[src/rtl/mem_port_arbiter_pkg.sv]
// Shared encodings for the memory-port arbiter: FSM states and port ownership.
package mem_port_arbiter_pkg;

    localparam int unsigned STARVE_CNT_W = 3;

    typedef enum logic [1:0] {
        IDLE      = 2'd0,
        ISSUE     = 2'd1,
        WAIT_RESP = 2'd2
    } arb_state_e;

    typedef enum logic [1:0] {
        OWN_NONE = 2'd0,
        OWN_IF   = 2'd1,
        OWN_D    = 2'd2
    } owner_e;

endpackage

[src/rtl/mem_arb_select.sv]
// Priority selection between fetch and data ports with a fetch anti-starvation counter.
module mem_arb_select
    import mem_port_arbiter_pkg::*;
#(
    parameter int unsigned STARVE_LIMIT = 4
) (
    input  logic                    if_req_i,
    input  logic                    d_req_i,
    input  logic [STARVE_CNT_W-1:0] starve_cnt_i,
    output logic                    sel_valid_o,
    output owner_e                  sel_owner_o,
    output logic [STARVE_CNT_W-1:0] starve_cnt_o
);

    localparam logic [STARVE_CNT_W-1:0] LIMIT = STARVE_CNT_W'(STARVE_LIMIT);

    always_comb begin
        sel_valid_o  = if_req_i | d_req_i;
        sel_owner_o  = OWN_NONE;
        starve_cnt_o = starve_cnt_i;
        if (if_req_i && d_req_i) begin
            // Data wins contention until fetch has lost LIMIT times in a row.
            if (starve_cnt_i >= LIMIT) begin
                sel_owner_o  = OWN_IF;
                starve_cnt_o = '0;
            end else begin
                sel_owner_o  = OWN_D;
                starve_cnt_o = starve_cnt_i + 1'b1;
            end
        end else if (if_req_i) begin
            sel_owner_o  = OWN_IF;
            starve_cnt_o = '0;
        end else if (d_req_i) begin
            sel_owner_o  = OWN_D;
        end
    end

endmodule

[src/rtl/mem_port_arbiter.sv]
// Arbitrates instruction-fetch and load/store ports onto one memory port,
// with a single outstanding transaction.
module mem_port_arbiter
    import mem_port_arbiter_pkg::*;
#(
    parameter int unsigned ADDR_W       = 64,
    parameter int unsigned DATA_W       = 64,
    parameter int unsigned STARVE_LIMIT = 4
) (
    input  logic              clk,
    input  logic              reset,
    input  logic              if_req,
    input  logic [ADDR_W-1:0] if_addr,
    output logic              if_gnt,
    output logic              if_valid,
    output logic [DATA_W-1:0] if_rdata,
    input  logic              d_req,
    input  logic              d_we,
    input  logic [ADDR_W-1:0] d_addr,
    input  logic [DATA_W-1:0] d_wdata,
    output logic              d_gnt,
    output logic              d_valid,
    output logic [DATA_W-1:0] d_rdata,
    output logic              mem_req,
    output logic              mem_we,
    output logic [ADDR_W-1:0] mem_addr,
    output logic [DATA_W-1:0] mem_wdata,
    input  logic              mem_ready,
    input  logic              mem_rvalid,
    input  logic [DATA_W-1:0] mem_rdata,
    output logic              busy
);

    arb_state_e              state_q;
    owner_e                  owner_q;
    logic [STARVE_CNT_W-1:0] starve_cnt_q;
    logic [STARVE_CNT_W-1:0] starve_cnt_d;
    logic                    mem_req_q;
    logic                    mem_we_q;
    logic [ADDR_W-1:0]       mem_addr_q;
    logic [DATA_W-1:0]       mem_wdata_q;
    logic                    sel_valid;
    owner_e                  sel_owner;
    logic                    gnt_fire;
    logic                    rsp_fire;

    mem_arb_select #(
        .STARVE_LIMIT(STARVE_LIMIT)
    ) u_sel (
        .if_req_i    (if_req),
        .d_req_i     (d_req),
        .starve_cnt_i(starve_cnt_q),
        .sel_valid_o (sel_valid),
        .sel_owner_o (sel_owner),
        .starve_cnt_o(starve_cnt_d)
    );

    always_ff @(posedge clk) begin
        if (reset) begin
            state_q      <= IDLE;
            owner_q      <= OWN_NONE;
            starve_cnt_q <= '0;
            mem_req_q    <= 1'b0;
            mem_we_q     <= 1'b0;
            mem_addr_q   <= '0;
            mem_wdata_q  <= '0;
        end else begin
            case (state_q)
                IDLE: begin
                    if (sel_valid) begin
                        owner_q      <= sel_owner;
                        starve_cnt_q <= starve_cnt_d;
                        mem_req_q    <= 1'b1;
                        state_q      <= ISSUE;
                        if (sel_owner == OWN_D) begin
                            mem_we_q    <= d_we;
                            mem_addr_q  <= d_addr;
                            mem_wdata_q <= d_wdata;
                        end else begin
                            mem_we_q    <= 1'b0;
                            mem_addr_q  <= if_addr;
                            mem_wdata_q <= '0;
                        end
                    end
                end
                ISSUE: begin
                    if (mem_ready) begin
                        mem_req_q <= 1'b0;
                        state_q   <= WAIT_RESP;
                    end
                end
                WAIT_RESP: begin
                    if (mem_rvalid) begin
                        owner_q <= OWN_NONE;
                        state_q <= IDLE;
                    end
                end
                default: state_q <= IDLE;
            endcase
        end
    end

    // Handshake strobes follow mem_ready/mem_rvalid in the same cycle.
    assign gnt_fire = (state_q == ISSUE) && mem_ready;
    assign rsp_fire = (state_q == WAIT_RESP) && mem_rvalid;

    assign if_gnt   = gnt_fire && (owner_q == OWN_IF);
    assign d_gnt    = gnt_fire && (owner_q == OWN_D);
    assign if_valid = rsp_fire && (owner_q == OWN_IF);
    assign d_valid  = rsp_fire && (owner_q == OWN_D);
    assign if_rdata = if_valid ? mem_rdata : '0;
    assign d_rdata  = d_valid ? mem_rdata : '0;

    assign mem_req   = mem_req_q;
    assign mem_we    = mem_we_q;
    assign mem_addr  = mem_addr_q;
    assign mem_wdata = mem_wdata_q;
    assign busy      = (state_q != IDLE);

endmodule

[config.mk]
export PLATFORM = asap7
export DESIGN_NAME = mem_port_arbiter
export DESIGN_NICKNAME = d
export VERILOG_FILES = /design/src/rtl/mem_port_arbiter_pkg.sv /design/src/rtl/mem_arb_select.sv /design/src/rtl/mem_port_arbiter.sv
export SDC_FILE = /design/constraint.sdc
export NUM_CORES = 1
export LEC_CHECK = 0
export BUFFER_PORTS_ARGS = -buffer_cell BUFx2_ASAP7_75t_R
export CORE_AREA = 0.8 0.8 17.1 17.3
export CORNER = TC
export DETAILED_ROUTE_END_ITERATION = 10
export DIE_AREA = 0 0 17.9 18.1
export PLACE_DENSITY = 0.77
export SYNTH_ARGS = -nofsm -noshare
export SYNTH_HDL_FRONTEND = slang
export SYNTH_SLANG_ARGS = --single-unit
[constraint.sdc]
# times in ps, capacitances in fF
create_clock -name clk -period 380 [get_ports clk]
set_input_delay 0 -clock clk [delete_from_list [all_inputs] [get_ports clk]]
set_output_delay 0 -clock clk [all_outputs]
set_load 5 [all_outputs]
# --- Word level (Yosys, flattened, before mapping) ---
# Cells that the tools add are included.
word_totals:
  output_inout_bits: 263
  in_bits: 263
  elab_cells: 56
  reg_bits: 137
classes:
  magnitude_cmp: 1
  addsub: 1
  n_bitwise: 1
  mux: 21
  eq_ne: 8
  reduce_logical: 17
ops:
  columns: ["cell", "count"]
  rows:
  - ["2-to-1 mux 64 bit", 4]
  - ["2-to-1 mux 2 bit", 8]
  - ["AND reduction 3 bit", 4]
  - ["2-to-1 mux 3 bit", 3]
  - ["nonzero test 2 bit", 4]
  - ["logical AND 1 bit", 7]
  - ["== test 2 bit, second input constant", 3]
  - ["inequality test 2 bit, second input constant", 3]
  - ["one-hot mux 2 bit (3 select lines)", 1]
  - ["== test 2 x 1 -> 1 bit, second input constant", 2]
  - ["one-hot mux 2 bit (2 select lines)", 1]
  - ["adder 3 x 1 -> 3 bit, second input constant", 1]
  - ["greater-or-equal comparator 3 bit, second input constant", 1]
  - ["2-to-1 mux 1 bit", 3]
  - ["zero test 2 bit", 1]
  - ["one-hot mux 1 bit (2 select lines)", 1]
  - ["AND reduction 2 bit", 1]
  - ["OR 1 bit", 1]

# --- Longest topological paths before layout ---
# Gate-level depths: netlist of the first run.
depth:
  ltp_word: 5
  mapped_depth: 7
  ltp_nobuf: 4

# --- Cells and area by module ---
# From an unflattened synthesis of the first run, not the netlist that was laid out.
unflattened:
  cells_unflattened: 1000
  hier_area_um2: 121.933
modules_own_cells:
  columns: ["module", "seq_area_each_um2", "cells_each", "area_each_um2", "instances"]
  rows:
  - ["mem_port_arbiter", 39.949, 985, 120.518, 1]
  - ["mem_arb_select", 0.000, 15, 1.414, 1]

# --- Worst setup path before layout of the first run ---
# No wires, ideal clock.
synth_timing:
  kind: "register to register"
  start: "reg state_q[0]"
  end: "reg mem_wdata_q[58] (netlist: mem_wdata[58])"
  arrival_time_ps: 211.8
  required_time_ps: 362.0
  slack_ps: 150.2
  path_buffers: 2
  synth_period_minus_slack_ps: 229.8
  setup_time_ps: 18.0
  stages_incl_launch_ff: 7
  path_cell_list: "DFFHQNx1 > AND2x4 > OA21x2 > BUFx12f > BUFx6f > AND3x1 > OA21x2"
synth_between:
  elab_chain_len: 2
synth_rtl:
  columns: ["item", "line", "source"]
  rows:
  - ["start: declaration", "mem_port_arbiter.sv:34", "arb_state_e state_q;"]
  - ["start signal: assignment", "mem_port_arbiter.sv:60", "state_q <= IDLE;"]
  - ["start signal: assignment", "mem_port_arbiter.sv:74", "state_q <= ISSUE;"]
  - ["start signal: assignment", "mem_port_arbiter.sv:89", "state_q <= WAIT_RESP;"]
  - ["zero test 2 bit", "mem_port_arbiter.sv:68", "case (state_q)"]
  - ["AND reduction 2 bit (no source line)", null, null]
  - ["end signal: assignment", "mem_port_arbiter.sv:78", "mem_wdata_q <= d_wdata;"]
  - ["end: declaration", "mem_port_arbiter.sv:41", "logic [DATA_W-1:0] mem_wdata_q;"]
# Every way passes these cells.
# A chain may end at the register's enable or synchronous reset.

# --- Final worst setup path of the first run ---
layout_timing:
  start: "reg state_q[1]"
  end: "out d_rdata[26]"
layout_between:
  elab_chain_len: 4
layout_rtl:
  columns: ["item", "line", "source"]
  rows:
  - ["== test 2 bit", "mem_port_arbiter.sv:105", "assign rsp_fire = (state_q == WAIT_RESP) && mem_rvalid;"]
  - ["logical AND 1 bit", "mem_port_arbiter.sv:105", null]
  - ["logical AND 1 bit", "mem_port_arbiter.sv:110", "assign d_valid = rsp_fire && (owner_q == OWN_D);"]
  - ["2-to-1 mux 64 bit", "mem_port_arbiter.sv:112", "assign d_rdata = d_valid ? mem_rdata : '0;"]
  - ["end: declaration", "mem_port_arbiter.sv:23", "output logic [DATA_W-1:0] d_rdata,"]
# Every way passes these cells.

==> results.ini, run 1 <==
[status]
run_status=finished clean

[setup_path]
max_stage_delay_ps=69
cp_cell_sequence=INVx2 > AND3x1 > AND3x1 > BUFx5 > AND2x2 > BUFx2
critical_path_class=reg -> out
launching_instance_or_port_of_the_critical_path=state_q[1]$_SDFFE_PP0P_
cp_max_fo=65
worst_path_max_delay_cell=DFFHQNx1_ASAP7_75t_R
reg2reg_slack_ps=56
critical_path_buf_inv_count=3
cp-end-kind=output pin
cp_top_family=buffers and inverters
worst_path_most_repeated_cell=AND3x1_ASAP7_75t_R
worst_r2r_startpoint=state_q[0]$_SDFFE_PP0P_
timing.critical_path.required_ps=380
critPathLaunchType=flip-flop
r2r.worst_path.cells=7
worst_reg2reg_path_endpoint=mem_wdata[13]$_SDFFE_PP0P_
critPathArrivalTime_ps=361

[floorplan]
die_w_um=17.9
ioPinCount=526
floorplan.initialDensity=0.412
placement_rows=61
design.die.area_um2=324
die_height_um=18.1
design.core.area_um2=268

[power]
vdd_drop_max_mv=3.65
power_per_cell_area_mw_per_mm2=7640
static-leakage-power_uw=0.210

[synthesis]
synth-seq-area-share=0.363
post_synth_num_cell_types=20
syn-num-nets=1233
ys_seq_elements=137
syn_area_um2=110
synth_area_per_cell_um2=0.114
synthesis.instances=970
yosys_warnings=1

[sta]
maxClockFrequency_mhz=2770
worst_slew_margin_rel=0.452
maxSlewViolCount=0
tightestPinTransition_ps=175
final-setup-viol-count=0
rsz0062_at_grt=no
final_period_minus_worst_setup_slack_ps=361
finalHoldViolations=0
fin_worst_skew_ps=4.43
finalCritPeriodShare=0.950
fin_worst_hold_slack_ps=1.94
timing.setup.tns_ps=0

[clock_tree]
cts_inserted_buffers=17
cts_tree=done
clock_net_sink_count=137
cts.repair_timing.setup_buffer_count=0
worst_skew_late_latency_ps=83
clk_transition_reported_paths_ps=18
clock_tree.buffer_depth=2
root_buffer_selected_by_cts=BUFx4_ASAP7_75t_R
cts_max_level=4

[global_routing]
globalRoute.busiestLayer=M3
maximum_number_of_pins_on_one_net_before_global_route_repair=71
grt_overflow_total=0
m4_usage=0.0753
vias_in_the_first_global_route=11700
gr-usage-m3=0.278
globalRoutem2Util=0.250
first_pass_grt_wire_length_um=5640
grt_use_total=0.134

[layout]
design.final.nets=2325
num_antenna_cells=0
final_cell_mix=BUFx2_ASAP7_75t_R (1,140), AND2x2_ASAP7_75t_R (258), OA21x2_ASAP7_75t_R (199)
fillers=1131
layout_area_overhead_pct=79.3
stdcell_area_um2=198
drive_gt1_frac=0.793
utilization=0.738
final_common_cell=BUFx2_ASAP7_75t_R

[hold_path]
hold_path_startpoint=d_wdata[51]
min_path_cells=6
min_path_type=in -> reg
hold_path_end=mem_wdata[51]$_SDFFE_PP0P_

[flow_run]
drv.max_cap_violation_count=0

[drt]
aggregate_routed_wire_length_um=4550
detailedRoute.firstPassIterationCount=4
iteration_0_drc_count_of_the_detailed_router=323
drt_drc_violations_left=0
postRouteAntennaNets=0
viasPerCell=6.13
vias=13500
avgRoutedWirePerCell_um=2.07

[placed_design]
portBuffers=525
detailedPlacementHpwl_um=2580
postPlaceCellArea_um2=147
place.gp.congestion=0.571

## logic make-up (layout without fill, tap and decap cells)
| logic type | Yosys count | in the layout | synth area share |
|---|---|---|---|
| simple gates | 344 | 344 | 0.274 |
| compound gates | 270 | 270 | 0.242 |
| buf+inv | 219 | 1324 | 0.121 |
| flops | 137 | 137 | 0.363 |
## worst register-to-register path, delay by kind of cell, from the launching register on
| family | cells | stage delay, ps |
|---|---|---|
| and+or+nand+nor | 2 | 78 |
| DFF | 1 | 72 |
| AOI/OAI and AO/OA | 2 | 80 |
| buffers and inverters | 3 | 82 |
## per-stage QoR
stage               instances  worst slack [ps]  total power, µW
CTS                      1903              5.66             1430
finish                   2197              18.9             1510
floorplan                 970               150              781
global placement         1552              89.9              875
detailed placement       1552              87.3              877
global route             2197              1.68             1540
## repair_timing
action	4_1_cts	5_1_grt
resized for setup	2	4
setup endpoints to repair	93	128
endpoints found under the hold margin	137	77
hold buffers	319	294
## sequential cells by signal (all words and copies together), names as in the netlist
register	cells
mem_addr	64
mem_wdata	64
starve_cnt_q	3
owner_q	2
state_q	2
mem_req	1
mem_we	1
## synth_stat cells
cell	number	area (µm²)
AND2x2_ASAP7_75t_R	258	22.6
OA21x2_ASAP7_75t_R	199	20.3
INVx1_ASAP7_75t_R	139	6.08
DFFHQNx1_ASAP7_75t_R	137	39.9
AND3x1_ASAP7_75t_R	73	6.39
AO21x1_ASAP7_75t_R	65	5.69
BUFx2_ASAP7_75t_R	42	3.06
BUFx3_ASAP7_75t_R	23	2.01
BUFx6f_ASAP7_75t_R	12	1.75
NOR2x1_ASAP7_75t_R	4	0.350
AOI21x1_ASAP7_75t_R	3	0.350
OR3x1_ASAP7_75t_R	3	0.262
AND4x1_ASAP7_75t_R	2	0.204
AND5x1_ASAP7_75t_R	2	0.233
AO32x1_ASAP7_75t_R	2	0.233
INVx2_ASAP7_75t_R	2	0.117
AND2x4_ASAP7_75t_R	1	0.146
BUFx12f_ASAP7_75t_R	1	0.262
NAND2x1_ASAP7_75t_R	1	0.0875
OAI21x1_ASAP7_75t_R	1	0.117
## power breakdown
group	internal, µW	total, µW	switching, µW
Sequential	481	494	13.8
Clock	311	505	194
Combinational	267	511	243
Total	1060	1510	451
## final cells by class
class / instances / area, µm² / area share
timing repair buffer: 1151 / 84.7 / 0.429
multi-input combinational: 614 / 56.9 / 0.288
sequential: 137 / 39.9 / 0.202
inverter: 141 / 6.23 / 0.0315
clock buffer: 24 / 5.38 / 0.0272
tap: 122 / 3.56 / 0.0180
clock inverter: 8 / 0.802 / 0.00406
## layer usage
metal,wire length (µm),part of all wire
M2,1330,0.29
M6,0,0
M3,2250,0.49
M5,318,0.070
M7,7,0.0015
M4,644,0.14
## how the worst max path moves through the flow
stage / end / slack (ps) / cells after the start
floorplan: mem_wdata[58]$_SDFFE_PP0P_ / 150 / 6
global placement: mem_wdata[61]$_SDFFE_PP0P_ / 90 / 5
detailed placement: d_rdata[26] / 87 / 6
CTS: d_rdata[26] / 6 / 6
global route: d_rdata[26] / 2 / 6
finish: d_rdata[26] / 19 / 6
Note: power is estimated with default switching activity, not from simulation.
==> run 2: changes to the inputs <==
--- a/config.mk
+++ b/config.mk
@@ -6,11 +6,11 @@
 export NUM_CORES = 1
 export LEC_CHECK = 0
 export BUFFER_PORTS_ARGS = -buffer_cell BUFx2_ASAP7_75t_R
-export CORE_AREA = 0.8 0.8 17.1 17.3
+export CORE_AREA = 0.8 0.8 17.3 17.5
 export CORNER = TC
 export DETAILED_ROUTE_END_ITERATION = 10
-export DIE_AREA = 0 0 17.9 18.1
-export PLACE_DENSITY = 0.77
+export DIE_AREA = 0 0 18.1 18.3
+export PLACE_DENSITY = 0.75
 export SYNTH_ARGS = -nofsm -noshare
 export SYNTH_HDL_FRONTEND = slang
 export SYNTH_SLANG_ARGS = --single-unit
==> run 2 against run 1 <==
Compared with the run above:
- sequential power about the same
- critical path type unchanged
- hold slack worse by 0.11 ps
- utilization down 1.0 points
- largest power group unchanged
- cell count decreased by 0.23%
- die area increased by 2.2%
- first-iteration DRC count up 1.9%
- count of clock-buffer cells in the layout fell by 2
==> results.ini, run 2 (synthesized netlist as in run 1, its figures left out) <==
[power]
post-layout-total-power_uw=1490  ; -1.0%
static-leakage-power_uw=0.209  ; -0.39%
vdd_drop_max_mv=4.26  ; +17%
power_per_cell_area_mw_per_mm2=7570  ; -1.0%

[floorplan]
die_height_um=18.3  ; +1.1%
die_w_um=18.1  ; +1.1%
floorplan.initialDensity=0.406  ; -0.00540
design.core.area_um2=271  ; +1.3%
placement_rows=61  ; unchanged
ioPinCount=526  ; unchanged
design.die.area_um2=331  ; +2.2%

[setup_path]
worst_path_most_repeated_cell=AND3x1_ASAP7_75t_R
critical_path_buf_inv_count=3  ; unchanged
cp_cell_sequence=INVx2 > AND3x1 > AND3x1 > BUFx4f > AND2x2 > BUFx2
cp-end-kind=output pin
worst_reg2reg_path_endpoint=mem_addr[13]$_SDFFE_PP0P_
critical_path_class=reg -> out
critPathLaunchType=flip-flop
timing.critical_path.required_ps=380  ; about the same
critPathArrivalTime_ps=369  ; +8 ps
max_stage_delay_ps=69  ; about the same
cp_top_family=simple AND/OR/NAND/NOR gates
cp_max_fo=65  ; unchanged
worst_r2r_startpoint=state_q[0]$_SDFFE_PP0P_
r2r.worst_path.cells=7  ; unchanged
reg2reg_slack_ps=54  ; -2 ps
worst_path_max_delay_cell=DFFHQNx1_ASAP7_75t_R

[hold_path]
min_path_cells=6  ; unchanged
hold_path_startpoint=d_wdata[41]
hold_path_end=mem_wdata[41]$_SDFFE_PP0P_
min_path_type=in -> reg

[drt]
drt_drc_violations_left=0  ; unchanged
vias=13500  ; +0.57%
viasPerCell=6.18  ; +0.80%
iteration_0_drc_count_of_the_detailed_router=329  ; +1.9%
aggregate_routed_wire_length_um=4610  ; +1.2%
detailedRoute.firstPassIterationCount=4  ; unchanged
avgRoutedWirePerCell_um=2.10  ; +1.5%
postRouteAntennaNets=0  ; unchanged

[sta]
finalHoldViolations=0  ; unchanged
worst_slew_margin_rel=0.432  ; -0.0202
fin_worst_skew_ps=4.60  ; +0.168 ps
final-setup-viol-count=0  ; unchanged
finalCritPeriodShare=0.970  ; +0.0200
timing.setup.tns_ps=0  ; unchanged
maxClockFrequency_mhz=2710  ; -2.1%
maxSlewViolCount=0  ; unchanged
final_period_minus_worst_setup_slack_ps=369  ; +7.60 ps
tightestPinTransition_ps=182  ; +6.48 ps

[placed_design]
detailedPlacementHpwl_um=2590  ; +0.25%
place.gp.congestion=0.579  ; +1.4%
portBuffers=525  ; unchanged

[layout]
layout_area_overhead_pct=79.2  ; about the same
final_common_cell=BUFx2_ASAP7_75t_R
final_cell_mix=BUFx2_ASAP7_75t_R (1,133), AND2x2_ASAP7_75t_R (258), OA21x2_ASAP7_75t_R (199)
num_antenna_cells=0  ; unchanged
drive_gt1_frac=0.793  ; about the same
design.final.nets=2321  ; -0.17%

[global_routing]
first_pass_grt_wire_length_um=5660  ; +0.28%
vias_in_the_first_global_route=11600  ; -1.3%
maximum_number_of_pins_on_one_net_before_global_route_repair=78  ; +9.9%
grt_overflow_total=0  ; unchanged
grt_use_total=0.132  ; -0.00226

[clock_tree]
clock_tree.buffer_depth=2  ; unchanged
root_buffer_selected_by_cts=BUFx4_ASAP7_75t_R
worst_skew_late_latency_ps=84  ; about the same
cts_inserted_buffers=17  ; unchanged
clk_transition_reported_paths_ps=17  ; about the same
clock_net_sink_count=137  ; unchanged
cts_max_level=4  ; unchanged
cts_tree=done

[status]
run_status=finished clean

[flow_run]
drv.max_cap_violation_count=0  ; unchanged

-- run 2: cell count changes in the layout (fill, tap and decap cells not counted), sizes merged --
cell / previous run / this run
BUF: 1175 / 1169
CKINVDC: 0 / 2
INV: 149 / 148
-- run 2: how the worst max path moves through the flow --
stage / start / end / slack (ps) / cells after the start
detailed placement: state_q[1]$_SDFFE_PP0P_ / if_rdata[35] / 76 / 6
global route: state_q[1]$_SDFFE_PP0P_ / if_rdata[35] / -0.09 / 6
global placement: state_q[1]$_SDFFE_PP0P_ / if_rdata[35] / 82 / 6
finish: state_q[1]$_SDFFE_PP0P_ / d_rdata[39] / 11 / 6
floorplan: state_q[0]$_SDFFE_PP0P_ / mem_wdata[58]$_SDFFE_PP0P_ / 150 / 6
CTS: state_q[1]$_SDFFE_PP0P_ / d_rdata[20] / 0.7 / 6
-- run 2: per-layer routing --
| metal | wire [µm] | vias to the layer above | track usage |
|---|---|---|---|
| M5 | 315 | 0 | 0.0538 |
| M4 | 609 | 311 | 0.0795 |
| M2 | 1300 | 6747 | 0.231 |
| M3 | 2390 | 1243 | 0.282 |
| M1 | - | 5237 | - |
| M7 | 0 | - | 0 |
| M6 | 0 | 0 | 0 |
-- run 2: area by class of cell --
class | instances | area (µm²)
tap | 122 | 3.56
sequential | 137 | 39.9
timing repair buffer | 1147 | 84.5
multi-input combinational | 614 | 57.0
inverter | 141 | 6.23
clock buffer | 22 | 5.00
clock inverter | 9 | 1.25
fill | 1159 | 73.8
-- run 2: tightest hold or removal path: stages --
cell	delay [ps]
BUFx2_ASAP7_75t_R	15
BUFx2_ASAP7_75t_R	17
BUFx2_ASAP7_75t_R	17
AND3x1_ASAP7_75t_R	13
BUFx2_ASAP7_75t_R	17
OA21x2_ASAP7_75t_R	22
-- run 2: stage by stage --
stage	hold WS (ps)	util	std cells	area, µm²	setup WS (ps)
2_1_floorplan	-5.29	-	970	110	150
3_3_place_gp	24.2	0.541	1553	147	82.0
3_5_place_dp	24.2	0.541	1553	147	75.5
4_1_cts	-44.6	0.650	1905	176	0.703
5_1_grt	-0.676	0.728	2192	197	-0.0937
6_report	1.83	0.728	2192	197	11.3
-- run 2: power breakdown --
group	total, µW	leakage (µW)	internal (µW)	switching [µW]
logic	512	0.170	268	244
registers	494	0.0308	480	13.7
clock network	488	0.00862	291	197
-- run 2: repair_timing --
action / in CTS / in global routing
pin swaps: 0 / 0
setup endpoints to repair: 49 / 113
setup buffers: 0 / 0
hold endpoints to repair: 137 / 82
gates cloned: 0 / 0
resized for setup: 1 / 4
hold buffers: 321 / 287
==> run 3: changes to the inputs <==
--- a/config.mk
+++ b/config.mk
@@ -5,12 +5,13 @@
 export SDC_FILE = /design/constraint.sdc
 export NUM_CORES = 1
 export LEC_CHECK = 0
+export ABC_AREA = 1
 export BUFFER_PORTS_ARGS = -buffer_cell BUFx2_ASAP7_75t_R
 export CORE_AREA = 0.8 0.8 17.3 17.5
 export CORNER = TC
 export DETAILED_ROUTE_END_ITERATION = 10
 export DIE_AREA = 0 0 18.1 18.3
-export PLACE_DENSITY = 0.75
+export PLACE_DENSITY = 0.85
 export SYNTH_ARGS = -nofsm -noshare
 export SYNTH_HDL_FRONTEND = slang
 export SYNTH_SLANG_ARGS = --single-unit
==> run 3 against run 2 <==
Compared with the run above:
- the run now ends with setup timing unresolved
- cell area up 16%
- register-to-register slack got worse by 110 ps
- clock skew grew 0.72 ps
- routed wire length rose by 29%
- setup slack worse by 63 ps
- combinational power is 14% higher
- utilization rose by 12 points
- critical path type is now reg -> reg
- critical endpoint is now mem_wdata[21]$_SDFFE_PP0P_
==> results.ini, run 3 <==
[clock_tree]
clock_tree.buffer_depth=2  ; unchanged
cts_tree=done
clock_net_sink_count=137  ; unchanged
cts_max_level=4  ; unchanged
cts_inserted_buffers=17  ; unchanged
worst_skew_late_latency_ps=85  ; about the same
root_buffer_selected_by_cts=BUFx4_ASAP7_75t_R
clk_transition_reported_paths_ps=20  ; +4 ps

[status]
run_status=complete, but fails checks
failing_checks=setup timing

[floorplan]
design.die.area_um2=331  ; unchanged
die_w_um=18.1  ; unchanged
die_height_um=18.3  ; unchanged
placement_rows=61  ; unchanged
design.core.area_um2=271  ; unchanged
floorplan.initialDensity=0.495  ; +0.0892
ioPinCount=526  ; unchanged

[layout]
num_antenna_cells=0  ; unchanged
design.final.nets=2595  ; +12%
fin_cells=2467  ; +13%
fillers=890  ; -23%
final_cell_mix=BUFx2_ASAP7_75t_R (1,203), INVx1_ASAP7_75t_R (268), AOI21x1_ASAP7_75t_R (265)
layout_area_overhead_pct=70.6
final_common_cell=BUFx2_ASAP7_75t_R
seqCellArea_um2=40.0  ; about the same
drive_gt1_frac=0.594  ; -0.199
multi_input_area_um2=75.0  ; +32%

[drt]
avgRoutedWirePerCell_um=2.41  ; +15%
detailroute.wirelength.m4_um=791  ; +30%
postRouteAntennaNets=0  ; unchanged
aggregate_routed_wire_length_um=5950  ; +29%
viasPerCell=6.57  ; +6.4%
vias=16200  ; +20%
total_routed_wire_length_on_the_m2_layer_um=1520  ; +17%
drt_drc_violations_left=0  ; unchanged
detailedRoute.firstPassIterationCount=6  ; +2
iteration_0_drc_count_of_the_detailed_router=323  ; -1.8%
route.m3.wl_um=3100  ; +30%

[power]
power.share.sequential=0.308  ; -0.023
power_per_cell_area_mw_per_mm2=6920  ; -8.6%
switchingPower_uw=593  ; +30%
p_sw_frac=0.374  ; +0.0696
vdd_drop_max_mv=3.95  ; -7.4%
internal_power_uw=992  ; -4.5%
part_of_the_power_in_the_clock_network=0.323  ; -0.003
post-layout-total-power_uw=1590  ; +6.1%
comb_power_share=0.369  ; +0.026
static-leakage-power_uw=0.219  ; +4.9%

[hold_path]
min_path_type=in -> reg

[setup_path]
critPathArrivalTime_ps=510  ; +141 ps
critical_path_class=reg -> reg
cp_max_fo=58  ; -11%
critPathLaunchType=flip-flop
timing.critical_path.required_ps=459  ; +79 ps
cp-end-kind=flip-flop

[synthesis]
syn_area_um2=134  ; +22%
synthesis.instances=1181  ; +22%
ys_seq_elements=137  ; unchanged
yosys-top-cells-count=INVx1_ASAP7_75t_R (268), AOI21x1_ASAP7_75t_R (265), DFFHQNx1_ASAP7_75t_R (137)
netlist.top_cell.by_area=DFFHQNx1_ASAP7_75t_R
postSynth.asyncResetShare=0  ; unchanged
post_synth_num_cell_types=18  ; -10%
synth_top_cell_area_share=0.297  ; -0.0653
synth.most_common_cell=INVx1_ASAP7_75t_R
ys_dominant_reg_cell=DFFHQNx1_ASAP7_75t_R
synth_area_per_cell_um2=0.114  ; +0.17%
synth.area.top_cells=DFFHQNx1_ASAP7_75t_R (30%), AOI21x1_ASAP7_75t_R (23%), INVx1_ASAP7_75t_R (8.7%)
syn-num-nets=1444  ; +17%
yosys_warnings=1  ; unchanged
synth-seq-area-share=0.297  ; -0.0653

[placed_design]
portBuffers=525  ; unchanged
post-place-cells=1753  ; +13%
detailedPlacementHpwl_um=2860  ; +10%
place.gp.congestion=0.585  ; +0.97%

[sta]
worst_slew_margin_rel=0.133  ; -0.299
worst_slack_ps=-51.6  ; -62.9 ps
tightestPinTransition_ps=277  ; +95.6 ps
final_period_minus_worst_setup_slack_ps=432  ; +62.9 ps
finalHoldViolations=0  ; unchanged
fin_worst_skew_ps=5.32  ; +0.722 ps
maxClockFrequency_mhz=2320  ; -15%
finalCritPeriodShare=1.14  ; +0.165
fin_worst_hold_slack_ps=2.63  ; +0.800 ps
timing.setup.tns_ps=-885  ; -885 ps
maxSlewViolCount=0  ; unchanged
final-setup-viol-count=48  ; +48

[global_routing]
grt_overflow_total=0  ; unchanged
first_pass_grt_wire_length_um=7170  ; +27%
vias_in_the_first_global_route=13700  ; +18%
grt_use_total=0.170  ; +0.0375
maximum_number_of_pins_on_one_net_before_global_route_repair=111  ; +42%

[flow_run]
drv.max_cap_violation_count=0  ; unchanged

[run 3: changes by cell type after synthesis, moves of 11 or more]
cell	delta
NAND3x1_ASAP7_75t_R	+69
OAI21x1_ASAP7_75t_R	+66
BUFx4f_ASAP7_75t_R	+17
AOI21x1_ASAP7_75t_R	+262
AND2x2_ASAP7_75t_R	-130
AO21x1_ASAP7_75t_R	-64
AND3x1_ASAP7_75t_R	-73
BUFx6f_ASAP7_75t_R	-11
NAND2x1_ASAP7_75t_R	+133
INVx1_ASAP7_75t_R	+129
OA21x2_ASAP7_75t_R	-199
BUFx2_ASAP7_75t_R	+18
[run 3: layout make-up]
class / count / share of cell area
Clock buffer: 19 / 0.0185
Clock inverter: 13 / 0.0161
Inverter: 270 / 0.0518
Multi-Input combinational cell: 682 / 0.327
Sequential cell: 137 / 0.174
Tap cell: 122 / 0.0155
Timing Repair Buffer: 1224 / 0.397
[run 3: logic make-up (layout without fill, tap and decap cells)]
kind of cell | Yosys count | after routing | share of synthesized area
AO/OA/AOI/OAI | 335 | 335 | 0.291
buffers and inverters | 362 | 1526 | 0.146
flip-flops | 137 | 137 | 0.297
AND/OR/NAND/NOR | 347 | 347 | 0.266
[run 3: routing by layer]
layer,part of all wire,GRT usage
M4,0.13,0.0767
M2,0.25,0.300
M5,0.091,0.0768
M3,0.52,0.372
M7,0,0
M6,0,0
[run 3: what timing repair did]
item | 4_1_cts | 5_1_grt
setup buffers | 0 | 1
hold endpoints to repair | 137 | 70
setup endpoints to repair | 123 | 137
gates resized for setup | 4 | 6
cloned | 0 | 0
pin swaps | 0 | 0
hold buffers | 359 | 321
[run 3: final timing paths]
kind,startpoint,to,slack [ps],depth (start not counted)
hold / removal,if_addr[36],mem_addr[36]$_SDFFE_PP0P_,3,8
setup reg to reg,state_q[0]$_SDFFE_PP0P_,mem_wdata[21]$_SDFFE_PP0P_,-52,8
hold reg to reg,mem_addr[44]$_SDFFE_PP0P_,mem_addr[44]$_SDFFE_PP0P_,70,3
setup / recovery,state_q[0]$_SDFFE_PP0P_,mem_wdata[21]$_SDFFE_PP0P_,-52,8
[run 3: critical path: stages (launching register included)]
cell,delay [ps]
DFFHQNx2_ASAP7_75t_R,79
NAND2x2_ASAP7_75t_R,29
NOR2x2_ASAP7_75t_R,27
BUFx16f_ASAP7_75t_R,33
BUFx24_ASAP7_75t_R,60
NAND3x1_ASAP7_75t_R,51
BUFx2_ASAP7_75t_R,30
AOI21x1_ASAP7_75t_R,9
BUFx2_ASAP7_75t_R,28
[run 3: stage by stage]
step / area, µm² / worst slack, ps / util
after floorplan: 134 / 127 / -
after global placement: 171 / 88.6 / 0.630
after detailed placement: 171 / 82.1 / 0.630
after CTS: 205 / 3.29 / 0.756
after global routing: 229 / -30.2 / 0.845
final: 229 / -51.6 / 0.845
[run 3: power groups by stage]
stage               clock, µW  combinational, µW  sequential [µW]
floorplan                   0                302              499
global placement            0                407              500
detailed placement          0                410              500
CTS                       502                483              486
global route              524                600              488
finish                    512                585              488
